--- config.mk ---
export PLATFORM = asap7
export DESIGN_NAME = udp_receive_handler
export DESIGN_NICKNAME = d
export VERILOG_FILES = /design/src/rtl/udp_receive_handler.sv
export SDC_FILE = /design/constraint.sdc
export NUM_CORES = 1
export LEC_CHECK = 0
export ABC_AREA = 1
export BUFFER_PORTS_ARGS = -buffer_cell BUFx2_ASAP7_75t_R
export CORE_ASPECT_RATIO = 1.4
export CORE_MARGIN = 1.5
export CORE_UTILIZATION = 40
export CORNER = BC
export CTS_CLUSTER_DIAMETER = 10
export DETAILED_ROUTE_END_ITERATION = 6
export PLACE_DENSITY = 0.66
export SLEW_MARGIN = 10
export SYNTH_ARGS = -nofsm -noshare
export SYNTH_HDL_FRONTEND = slang
export SYNTH_SLANG_ARGS = --single-unit
--- constraint.sdc ---
# times in ps, capacitances in fF
create_clock -name clock -period 220 [get_ports clock]
set_clock_uncertainty 10 [all_clocks]
set_input_delay 22 -clock clock [delete_from_list [all_inputs] [get_ports clock]]
set_output_delay 22 -clock clock [all_outputs]
set_load 0.5 [all_outputs]
--- src/rtl/udp_receive_handler.sv ---
// Serializes a decoded UDP packet (header fields plus payload) into the 9-bit
// virtual-port byte stream; bit 8 flags the first byte. Oversized packets are drained silently.
module udp_receive_handler #(
    parameter int unsigned MAXIMUM_UDP_DATA_SIZE = 1472
) (
    input  logic        clock,
    input  logic        reset_n,
    input  logic        header_valid,
    output logic        header_ready,
    input  logic [47:0] mac_source,
    input  logic [31:0] ipv4_source,
    input  logic [15:0] udp_source,
    input  logic [15:0] udp_destination,
    input  logic [15:0] udp_data_size,
    input  logic [7:0]  udp_data,
    input  logic        udp_data_valid,
    output logic        udp_data_ready,
    output logic [8:0]  data,
    output logic        data_valid,
    input  logic        data_ready,
    output logic        data_last,
    output logic        oversize_drop,
    output logic        ready
);

    typedef enum logic [1:0] {
        S_IDLE,
        S_SEND_HEADER,
        S_SEND_PAYLOAD,
        S_DRAIN
    } state_t;

    localparam logic [15:0] MAX_SIZE = 16'(MAXIMUM_UDP_DATA_SIZE);

    state_t        state_reg;
    state_t        state_next;
    logic [127:0]  header_reg;
    logic [15:0]   count_reg;
    logic [3:0]    hdr_cnt_reg;

    logic          load_en;
    logic          header_xfer;
    logic          payload_xfer;
    logic          oversize;

    // The output register can take a new byte when empty or being emptied this cycle.
    assign load_en      = !data_valid || data_ready;
    assign oversize     = udp_data_size > MAX_SIZE;
    assign header_xfer  = header_valid && header_ready;
    assign payload_xfer = udp_data_valid && udp_data_ready;

    always_ff @(posedge clock) begin
        if (!reset_n) begin
            state_reg <= S_IDLE;
        end else begin
            state_reg <= state_next;
        end
    end

    always_comb begin
        state_next = state_reg;
        case (state_reg)
            S_IDLE: begin
                if (header_xfer) begin
                    state_next = oversize ? S_DRAIN : S_SEND_HEADER;
                end
            end
            S_SEND_HEADER: begin
                if (load_en && hdr_cnt_reg == 4'd15) begin
                    state_next = (count_reg != 16'd0) ? S_SEND_PAYLOAD : S_IDLE;
                end
            end
            S_SEND_PAYLOAD: begin
                if (payload_xfer && count_reg == 16'd1) begin
                    state_next = S_IDLE;
                end
            end
            S_DRAIN: begin
                if (payload_xfer && count_reg == 16'd1) begin
                    state_next = S_IDLE;
                end
            end
            default: state_next = S_IDLE;
        endcase
    end

    always_comb begin
        header_ready   = 1'b0;
        udp_data_ready = 1'b0;
        ready          = 1'b0;
        case (state_reg)
            S_IDLE: begin
                header_ready = !data_valid;
                ready        = !data_valid;
            end
            S_SEND_PAYLOAD: udp_data_ready = load_en;
            S_DRAIN:        udp_data_ready = 1'b1;
            default:        ;
        endcase
    end

    always_ff @(posedge clock) begin
        if (!reset_n) begin
            data          <= '0;
            data_valid    <= 1'b0;
            data_last     <= 1'b0;
            oversize_drop <= 1'b0;
            header_reg    <= '0;
            count_reg     <= '0;
            hdr_cnt_reg   <= '0;
        end else begin
            oversize_drop <= 1'b0;
            if (data_valid && data_ready) begin
                data_valid <= 1'b0;
                data_last  <= 1'b0;
            end
            case (state_reg)
                S_IDLE: begin
                    if (header_xfer) begin
                        // Byte 0 goes straight to the output; the register keeps bytes 1..15 MSB-aligned.
                        header_reg  <= {mac_source[39:0], ipv4_source, udp_source,
                                        udp_destination, udp_data_size, 8'h00};
                        count_reg   <= udp_data_size;
                        hdr_cnt_reg <= 4'd0;
                        if (!oversize) begin
                            data        <= {1'b1, mac_source[47:40]};
                            data_valid  <= 1'b1;
                            data_last   <= 1'b0;
                            hdr_cnt_reg <= 4'd1;
                        end
                    end
                end
                S_SEND_HEADER: begin
                    if (load_en) begin
                        data        <= {1'b0, header_reg[127:120]};
                        data_valid  <= 1'b1;
                        data_last   <= (hdr_cnt_reg == 4'd15) && (count_reg == 16'd0);
                        header_reg  <= {header_reg[119:0], 8'h00};
                        hdr_cnt_reg <= hdr_cnt_reg + 4'd1;
                    end
                end
                S_SEND_PAYLOAD: begin
                    if (payload_xfer) begin
                        data       <= {1'b0, udp_data};
                        data_valid <= 1'b1;
                        data_last  <= (count_reg == 16'd1);
                        if (count_reg != 16'd0) begin
                            count_reg <= count_reg - 16'd1;
                        end
                    end
                end
                S_DRAIN: begin
                    if (payload_xfer && count_reg != 16'd0) begin
                        count_reg <= count_reg - 16'd1;
                        if (count_reg == 16'd1) begin
                            oversize_drop <= 1'b1;
                        end
                    end
                end
                default: ;
            endcase
        end
    end

endmodule

==> impl_metrics.csv, run 1 <==
group,metric,value,unit
sta,hold_viol_final,0,
grt,first_global_vias,9777,
sta,setup_ws,-1.25,ps
critical_path,crit_buf_inv,3,
cells_and_area,fillers,1522,
critical_path,end_kind,"register",
clocking,clockBufferDepth,2,
sta,max_slew.worst_pin.slew,126,ps
drt,drtIter0Drc,199,
logic_synthesis,yosysWarningCount,1,
sta,period_share,1.01,
logic_synthesis,ys_types,32,
placement,dp.cells,1284,
logic_synthesis,ys_async_sr_fraction,0,
sta,slew_headroom,0.607,
placement,dpl.hpwl,1930,µm
critical_path,start_kind,"register",
clocking,cts_sinks,154,
logic_synthesis,yosysSeqAreaShare,0.358,
grt,overflow,0,
cells_and_area,final_util,0.544,
critical_path,critPathArrivalTime,267,ps
grt,grt_use_total,0.0804,
min_path,holdPathEnd,"header_reg[61]",
floorplan,num_rows,77,
power_and_ir_drop,p_leak,99.9,nW
critical_path,rrSetupSlack,-1,ps
cells_and_area,drive_gt1_frac,0.474,
floorplan,io-pin-count,156,
clocking,numCtsBuffers,17,
floorplan,initial_core_util,0.405,
logic_synthesis,synthFlopType,"DFFHQNx1",
drt,wire_per_inst,1.80,µm
clocking,cts_tree,"built",
grt,grt_max_degree,69,
sta,fmax,4520,MHz
floorplan,core,310,µm²
logic_synthesis,syn_inst,1012,
floorplan,dieWidth,18.0,µm
logic_synthesis,avgSynthCellArea,0.124,µm²
clocking,clk_latency,64,ps
floorplan,dieArea,430,µm²
sta,min_period,221,ps
cells_and_area,syn_to_final_growth,34.4,%
sta,holdWs,4.31,ps
cells_and_area,layout_commonest_cell,"BUFx2",
sta,drv_slew,0,
drt,drt-vias-per-instance,6.38,
grt,grt_first_pass_wirelength,4640,µm
critical_path,critPathSlowestCell,"DFFHQNx2",
power_and_ir_drop,vdd_drop_max,9.53,mV
clocking,htree_num_levels,4,
critical_path,crit_family,"buffers and inverters",
logic_synthesis,synth_fp_nets,1153,
floorplan,die_y,24.0,µm
logic_synthesis,ys_seq_elements,154,
power_and_ir_drop,total_power,6.14,mW
status,outcome,"finished, violations left",
min_path,holdPathStages,5,
cells_and_area,layout_common_cells,"BUFx2, NAND2x1, DFFHQNx1",
min_path,holdCritStartpoint,"ipv4_source[5]",
sta,setup_viol_count_final,2,
cells_and_area,largest_reg_flops,120,
power_and_ir_drop,power_density,36400,nW/µm²
placement,gp_congestion,0.560,
cells_and_area,nets,1597,
drt,dr.pass1.iters,2,
drt,num_vias,10352,
drt,drc_errors,0,
sta,rsz0062_at_grt,"yes",
placement,dpl_worst_slack,-3.24,ps
cells_and_area,diodes,0,
critical_path,cp_max_fo,40,
drt,drt_wl_total,2920,µm
drt,drt.antenna.violating_nets,0,
critical_path,worstPathRequired,266,ps
drt,route.m3.wl,1450,µm
status,violations,"negative setup slack",
critical_path,crit_type,"register to register",
critical_path,slowest_delay,53,ps
logic_synthesis,netlist_area,125,µm²
run,maxCapViolCount,0,
critical_path,r2r_end,"header_reg[43]",
min_path,hp-class,"input pin to register",
placement,io_buffers,155,
clocking,clk_pin_slew_worst_paths,13,ps
drt,wl_m4,211,µm
clocking,cts_root_buffer,"BUFx4",
critical_path,crit_chain,"BUFx3 -> AND2x2 -> AND2x4 -> INVx4 -> BUFx6f -> NAND2x1 -> OA211x2",
cells_and_area,finalNonFillerCells,1623,
critical_path,r2r.worst_path.cells,7,
critical_path,reg2reg_from,"state_reg[1]",
drt,wl_m2,1150,µm
==> worst max path at each step <==
stage	cells past startpoint	endpoint	start	slack [ps]
global route	7	header_reg[61]	state_reg[1]	-2
global placement	8	header_reg[64]	state_reg[0]	-2
floorplan	9	header_reg[29]	state_reg[0]	3
CTS	8	count_reg[13]	count_reg[7]	2
finish	7	header_reg[43]	state_reg[1]	-1
detailed placement	8	header_reg[70]	state_reg[0]	-3
==> through the flow <==
step / setup TNS (ps) / area [µm²]
after global placement: -25.0 / 139
final: -1.55 / 169
after floorplan: 0 / 125
after detailed placement: -64.6 / 139
after CTS: 0 / 165
after global routing: -2.39 / 169
==> tightest hold or removal path: stages <==
cell	delay, ps
BUFx2	10
BUFx2	12
BUFx2	12
AO21x1	13
OA211x2	21
==> power breakdown <==
group / switching (mW) / leakage, nW / internal (mW)
combinational: 1.51 / 69.0 / 1.32
sequential: 0.321 / 24.8 / 1.76
clock: 0.440 / 6.07 / 0.783
==> cell usage after synthesis, types with 2 or more instances <==
cell | n | area [µm²]
INVx3 | 3 | 0.219
NAND2x2 | 2 | 0.292
AO21x1 | 137 | 12.0
NOR2x1 | 143 | 12.5
OR2x2 | 3 | 0.262
BUFx6f | 3 | 0.437
XOR2x2 | 4 | 0.642
BUFx2 | 59 | 4.30
AOI211x1 | 3 | 0.525
AOI21x1 | 45 | 5.25
NOR3x1 | 4 | 0.642
OA211x2 | 105 | 12.2
INVx1 | 56 | 2.45
OA21x2 | 22 | 2.25
DFFHQNx1 | 154 | 44.9
BUFx4f | 10 | 1.17
AND2x2 | 9 | 0.787
AO22x1 | 9 | 1.18
INVx2 | 2 | 0.117
NAND2x1 | 155 | 13.6
AND3x1 | 13 | 1.14
BUFx3 | 7 | 0.612
OAI21x1 | 41 | 4.78
NAND3x1 | 13 | 2.08
AND4x1 | 2 | 0.204
OR5x1 | 2 | 0.233
==> metal layers <==
layer	up-vias	global-route usage	part of all wire
M7	-	0	0
M6	0	0	0
M5	0	0.0239	0.036
M4	70	0.0232	0.072
M3	453	0.166	0.50
M2	5514	0.177	0.39
M1	4315	-	-
==> cell type report <==
| cell class | count | area [µm²] | share of cell area |
|---|---|---|---|
| Sequential cell | 154 | 44.9 | 0.266 |
| Multi-Input combinational cell | 716 | 71.2 | 0.422 |
| Tap cell | 154 | 4.49 | 0.0266 |
| Inverter | 62 | 2.92 | 0.0173 |
| Clock inverter | 5 | 0.394 | 0.00233 |
| Clock buffer | 27 | 6.01 | 0.0356 |
| Timing Repair Buffer | 505 | 38.7 | 0.229 |
==> logic make-up after synthesis <==
logic type,synth area share
AOI/OAI and AO/OA,0.305
xor gates and xnor gates,0.00511
buffers and inverters,0.0758
DFF,0.358
and+or+nand+nor,0.256
==> timing repair <==
item                                    4_1_cts  5_1_grt
resized for setup                             2        9
gates cloned                                  0        0
endpoints found under the hold margin       150       26
pin swaps                                     0        3
endpoints found under the setup margin        1      118
setup buffers                                 0        6
hold buffers                                265       36
Power figures use the tool's default switching activity.
==> inputs of run 2 (changes only) <==
--- a/config.mk
+++ b/config.mk
@@ -5,7 +5,6 @@
 export SDC_FILE = /design/constraint.sdc
 export NUM_CORES = 1
 export LEC_CHECK = 0
-export ABC_AREA = 1
 export BUFFER_PORTS_ARGS = -buffer_cell BUFx2_ASAP7_75t_R
 export CORE_ASPECT_RATIO = 1.4
 export CORE_MARGIN = 1.5
==> impl_metrics.csv, run 2 <==
group,metric,value,unit
clocking,cts_tree,"built",
power_and_ir_drop,vdd_drop_max,7.55,mV
logic_synthesis,synth_fp_nets,998,
grt,grt_max_degree,37,
power_and_ir_drop,p_leak,93.0,nW
critical_path,r2r.worst_path.cells,6,
clocking,numCtsBuffers,17,
placement,dp.cells,1143,
placement,dpl.hpwl,1930,µm
min_path,holdPathStages,4,
grt,overflow,0,
sta,max_slew.worst_pin.slew,83.5,ps
floorplan,dieWidth,17.7,µm
critical_path,critical_path.startpoint,"count_reg[4]",
critical_path,end_kind,"register",
sta,holdWs,2.32,ps
floorplan,num_rows,75,
drt,drc_errors,0,
critical_path,critPathArrivalTime,255,ps
min_path,holdCritStartpoint,"reset_n",
cells_and_area,layout_common_cells,"BUFx2, DFFHQNx1, OA211x2",
floorplan,core,297,µm²
logic_synthesis,avgSynthCellArea,0.141,µm²
logic_synthesis,netlist_area,121,µm²
power_and_ir_drop,p_int,3.03,mW
logic_synthesis,synthTopCellsByCount,"DFFHQNx1, OA211x2, NAND2x1",
min_path,hp-class,"input pin to register",
cells_and_area,layout_commonest_cell,"BUFx2",
clocking,htree_num_levels,4,
sta,period_share,0.980,
critical_path,crit_type,"register to register",
logic_synthesis,yosysTopAreaCellShare,0.370,
drt,drt_wl_total,3000,µm
logic_synthesis,ys_seq_elements,154,
sta,fmax,4640,MHz
logic_synthesis,yosysWarningCount,1,
power_and_ir_drop,switching_share,0.330,
critical_path,start_kind,"register",
placement,io_buffers,155,
cells_and_area,diodes,0,
logic_synthesis,yosysTopAreaCell,"DFFHQNx1",
logic_synthesis,synth_most_common_cell,"DFFHQNx1",
power_and_ir_drop,p_comb_frac,0.405,
clocking,cts_root_buffer,"BUFx4",
sta,min_period,216,ps
clocking,clk_latency,65,ps
critical_path,worstPathRequired,259,ps
sta,slew_headroom,0.739,
placement,gp_congestion,0.536,
critical_path,reg2reg_from,"count_reg[4]",
clocking,clk_pin_slew_worst_paths,17,ps
run,maxCapViolCount,0,
logic_synthesis,ys_types,30,
drt,num_vias,10127,
sta,setup_ws,4.49,ps
drt,wire_per_inst,2.04,µm
cells_and_area,finalNonFillerCells,1471,
cells_and_area,largest_reg_flops,120,
sta,setup_viol_count_final,0,
grt,first_global_vias,9466,
cells_and_area,final_util,0.553,
sta,hold_viol_final,0,
drt,drt.antenna.violating_nets,0,
critical_path,cp_max_fo,11,
status,outcome,"completed",
placement,dpl_worst_slack,1.53,ps
cells_and_area,syn_to_final_growth,35.6,%
grt,grt_use_total,0.0836,
floorplan,initial_core_util,0.408,
cells_and_area,nets,1449,
floorplan,die_y,23.6,µm
power_and_ir_drop,power_frac_seq,0.359,
sta,rsz0062_at_grt,"yes",
clocking,clockBufferDepth,2,
logic_synthesis,ys_async_sr_fraction,0,
power_and_ir_drop,power_density,27500,nW/µm²
power_and_ir_drop,p_clk_frac,0.236,
drt,drt-vias-per-instance,6.88,
sta,drv_slew,0,
floorplan,dieArea,418,µm²
logic_synthesis,synthFlopType,"DFFHQNx1",
logic_synthesis,syn_inst,857,
power_and_ir_drop,p_switching,1.49,mW
grt,grt_first_pass_wirelength,4690,µm
floorplan,io-pin-count,156,
clocking,cts_sinks,154,
logic_synthesis,yosysSeqAreaShare,0.370,
drt,drtIter0Drc,280,
power_and_ir_drop,total_power,4.53,mW
cells_and_area,drive_gt1_frac,0.569,
drt,dr.pass1.iters,4,
logic_synthesis,synth_area_leaders,"DFFHQNx1, AOI211x1, OA211x2, NAND2x1, BUFx2",
## run 2: area by class of cell
| cell class | instances | area [µm²] |
|---|---|---|
| Clock buffer | 25 | 4.88 |
| Clock inverter | 7 | 0.598 |
| Fill cell | 1371 | 133 |
| Inverter | 35 | 1.60 |
| Multi-Input combinational cell | 580 | 67.4 |
| Sequential cell | 154 | 44.9 |
| Tap cell | 150 | 4.37 |
| Timing Repair Buffer | 520 | 40.6 |
## run 2: cell families (layout without fill, tap and decap cells)
logic type | after synthesis | in the layout | synth area share
xor gates and xnor gates | 3 | 3 | 0.00397
buffers and inverters | 124 | 587 | 0.0743
and+or+nand+nor | 228 | 228 | 0.169
AOI/OAI and AO/OA | 348 | 349 | 0.382
DFF | 154 | 154 | 0.370
## run 2: final timing paths
check	slack, ps	endpoint
max	4	count_reg[7]
min	2	data[8]
max reg2reg	4	count_reg[7]
min reg2reg	30	header_reg[23]
## run 2: power by group through the flow
| stage | clock network (mW) | logic [mW] | registers [mW] |
|---|---|---|---|
| after floorplan | 0 | 1.43 | 1.64 |
| after global placement | 0 | 1.68 | 1.66 |
| after detailed placement | 0 | 1.68 | 1.66 |
| after CTS | 1.08 | 1.79 | 1.63 |
| after global routing | 1.12 | 1.92 | 1.64 |
| final | 1.07 | 1.83 | 1.63 |
## run 2: layer usage
metal  GRT usage  vias up  wire, µm
M1             -     4064         -
M2         0.190     5488      1200
M3         0.167      482      1470
M4        0.0225       91       200
M5        0.0273        2       134
M6             0        0         0
M7             0        -         0
## run 2: timing repair
| item | in CTS | in global routing |
|---|---|---|
| pin swaps | 0 | 3 |
| hold buffers | 236 | 54 |
| setup buffers | 0 | 4 |
| resized for setup | 1 | 4 |
| endpoints found under the setup margin | 1 | 64 |
| cloned | 0 | 2 |
| hold endpoints to repair | 154 | 21 |
## run 2: metrics by stage
stage / instance area, µm² / setup TNS, ps
2_1_floorplan: 121 / 0
3_3_place_gp: 137 / 0
3_5_place_dp: 137 / 0
4_1_cts: 160 / 0
5_1_grt: 164 / -5.59
6_report: 164 / 0
## run 2: worst max-delay path: stages (launching register included)
cell and delay [ps]:
DFFHQNx2 48, AND5x1 32, AND5x1 38, OAI21x1 21, BUFx6f 23, AO21x1 19, AOI21x1 9
==> inputs of run 3 (changes only) <==
--- a/config.mk
+++ b/config.mk
@@ -5,7 +5,7 @@
 export SDC_FILE = /design/constraint.sdc
 export NUM_CORES = 1
 export LEC_CHECK = 0
-export BUFFER_PORTS_ARGS = -buffer_cell BUFx2_ASAP7_75t_R
+export BUFFER_PORTS_ARGS = -buffer_cell BUFx4_ASAP7_75t_R
 export CORE_ASPECT_RATIO = 1.4
 export CORE_MARGIN = 1.5
 export CORE_UTILIZATION = 40
==> impl_metrics.csv, run 3 (same netlist as run 2, synthesis figures left out) <==
group,metric,value,unit
clocking,clk_pin_slew_worst_paths,15,ps
clocking,cts_sinks,154,
grt,overflow,0,
sta,period_share,1.01,
floorplan,core,297,µm²
placement,dpl.hpwl,1920,µm
grt,gr-usage-m3,0.170,
clocking,clockBufferDepth,2,
power_and_ir_drop,power_density,28900,nW/µm²
status,outcome,"finished, violations left",
floorplan,die_y,23.6,µm
cells_and_area,fillers,1413,
floorplan,num_rows,75,
clocking,cts_root_buffer,"BUFx4",
sta,setup_viol_count_final,6,
drt,route.m3.wl,1530,µm
sta,setup_ws,-1.81,ps
grt,m4_usage,0.0224,
grt,first_global_vias,9603,
critical_path,cp_max_fo,7,
cells_and_area,nets,1432,
drt,drtIter0Drc,189,
cells_and_area,diodes,0,
critical_path,end_kind,"register",
sta,fin_tns_setup,-5.97,ps
floorplan,initial_core_util,0.408,
grt,grt_max_degree,72,
critical_path,crit_type,"register to register",
placement,gp_congestion,0.535,
cells_and_area,drive_gt1_frac,0.563,
drt,drt-vias-per-instance,6.83,
drt,drt.antenna.violating_nets,0,
sta,fmax,4510,MHz
sta,drv_slew,0,
clocking,clk_latency,64,ps
clocking,htree_num_levels,4,
min_path,hp-class,"input pin to register",
power_and_ir_drop,p_switching,1.53,mW
cells_and_area,layout_common_cells,"BUFx2, BUFx4, DFFHQNx1",
status,violations,"negative setup slack",
critical_path,start_kind,"register",
critical_path,critPathArrivalTime,261,ps
power_and_ir_drop,vdd_drop_max,8.47,mV
floorplan,dieWidth,17.7,µm
sta,max_slew.worst_pin.slew,126,ps
grt,grt.busiest_layer,"M2",
sta,rsz0062_at_grt,"yes",
grt,m2_usage,0.189,
power_and_ir_drop,p_int,3.48,mW
drt,drc_errors,0,
power_and_ir_drop,p_leak,104,nW
drt,drt_wl_total,3080,µm
grt,grt_use_total,0.0842,
sta,min_period,222,ps
drt,wl_m4,198,µm
placement,io_buffers,155,
run,maxCapViolCount,0,
drt,wire_per_inst,2.12,µm
floorplan,io-pin-count,156,
cells_and_area,largest_reg_flops,120,
cells_and_area,layout_commonest_cell,"BUFx2",
power_and_ir_drop,switching_share,0.305,
drt,dr.pass1.iters,4,
drt,num_vias,9928,
cells_and_area,finalNonFillerCells,1454,
placement,dp.cells,1139,
power_and_ir_drop,p_clk_frac,0.270,
critical_path,worstPathRequired,259,ps
placement,dpl_worst_slack,8.31,ps
cells_and_area,final_util,0.582,
power_and_ir_drop,power_frac_seq,0.325,
power_and_ir_drop,p_comb_frac,0.405,
sta,hold_viol_final,0,
clocking,cts_tree,"built",
clocking,numCtsBuffers,17,
grt,grt_first_pass_wirelength,4720,µm
drt,wl_m2,1210,µm
floorplan,dieArea,418,µm²
cells_and_area,syn_to_final_growth,42.8,%
sta,slew_headroom,0.606,
## run 3: timing repair
action | 4_1_cts | 5_1_grt
setup endpoints to repair | 2 | 113
hold buffers | 236 | 26
pin swaps | 22 | 101
gates cloned | 1 | 12
setup buffers | 3 | 5
hold endpoints to repair | 150 | 14
gates resized for setup | 2 | 27
## run 3: per-layer routing
layer  vias up  share of wire
M7           -              0
M6           0              0
M5           2          0.045
M4          90          0.064
M3         442           0.50
M2        5364           0.39
M1        4030              -
## run 3: critical path, stage by stage, from the launching register on
cell	delay [ps]
DFFHQNx1	45
BUFx3	19
INVx4	6
OA21x2	19
OA21x2	27
BUFx6f	20
BUFx10	19
OA211x2	29
AOI211x1	11
## run 3: final timing paths
path | start | endpoint | slack, ps | cells after the start
worst max register to register | state_reg[0] | header_reg[67] | -2 | 8
worst max-delay path | state_reg[0] | header_reg[67] | -2 | 8
worst min register to register | header_reg[116] | header_reg[116] | 30 | 1
worst min-delay path | udp_data_size[3] | count_reg[3] | 3 | 5
## run 3: power by group through the flow
stage / Combinational [mW] / Sequential [mW] / Clock (mW)
after floorplan: 1.43 / 1.64 / 0
after global placement: 1.75 / 1.66 / 0
after detailed placement: 1.75 / 1.66 / 0
after CTS: 1.86 / 1.63 / 1.36
after global routing: 2.11 / 1.64 / 1.40
final: 2.03 / 1.63 / 1.35
## run 3: final cells by class
type                            instances  area [µm²]  share of cell area
Multi-Input combinational cell        580        67.6               0.390
Timing Repair Buffer                  503        47.3               0.273
Sequential cell                       154        44.9               0.259
Clock buffer                           31        7.10              0.0410
Tap cell                              150        4.37              0.0253
Inverter                               35        1.60             0.00926
Clock inverter                          1       0.321             0.00185
## run 3: stage by stage
step	instance area, µm²	power (mW)	hold slack, ps
5_1_grt	173	5.15	1.21
4_1_cts	167	4.85	-13.8
3_5_place_dp	142	3.41	29.2
2_1_floorplan	121	3.07	26.1
6_report	173	5.01	3.21
3_3_place_gp	142	3.41	29.3
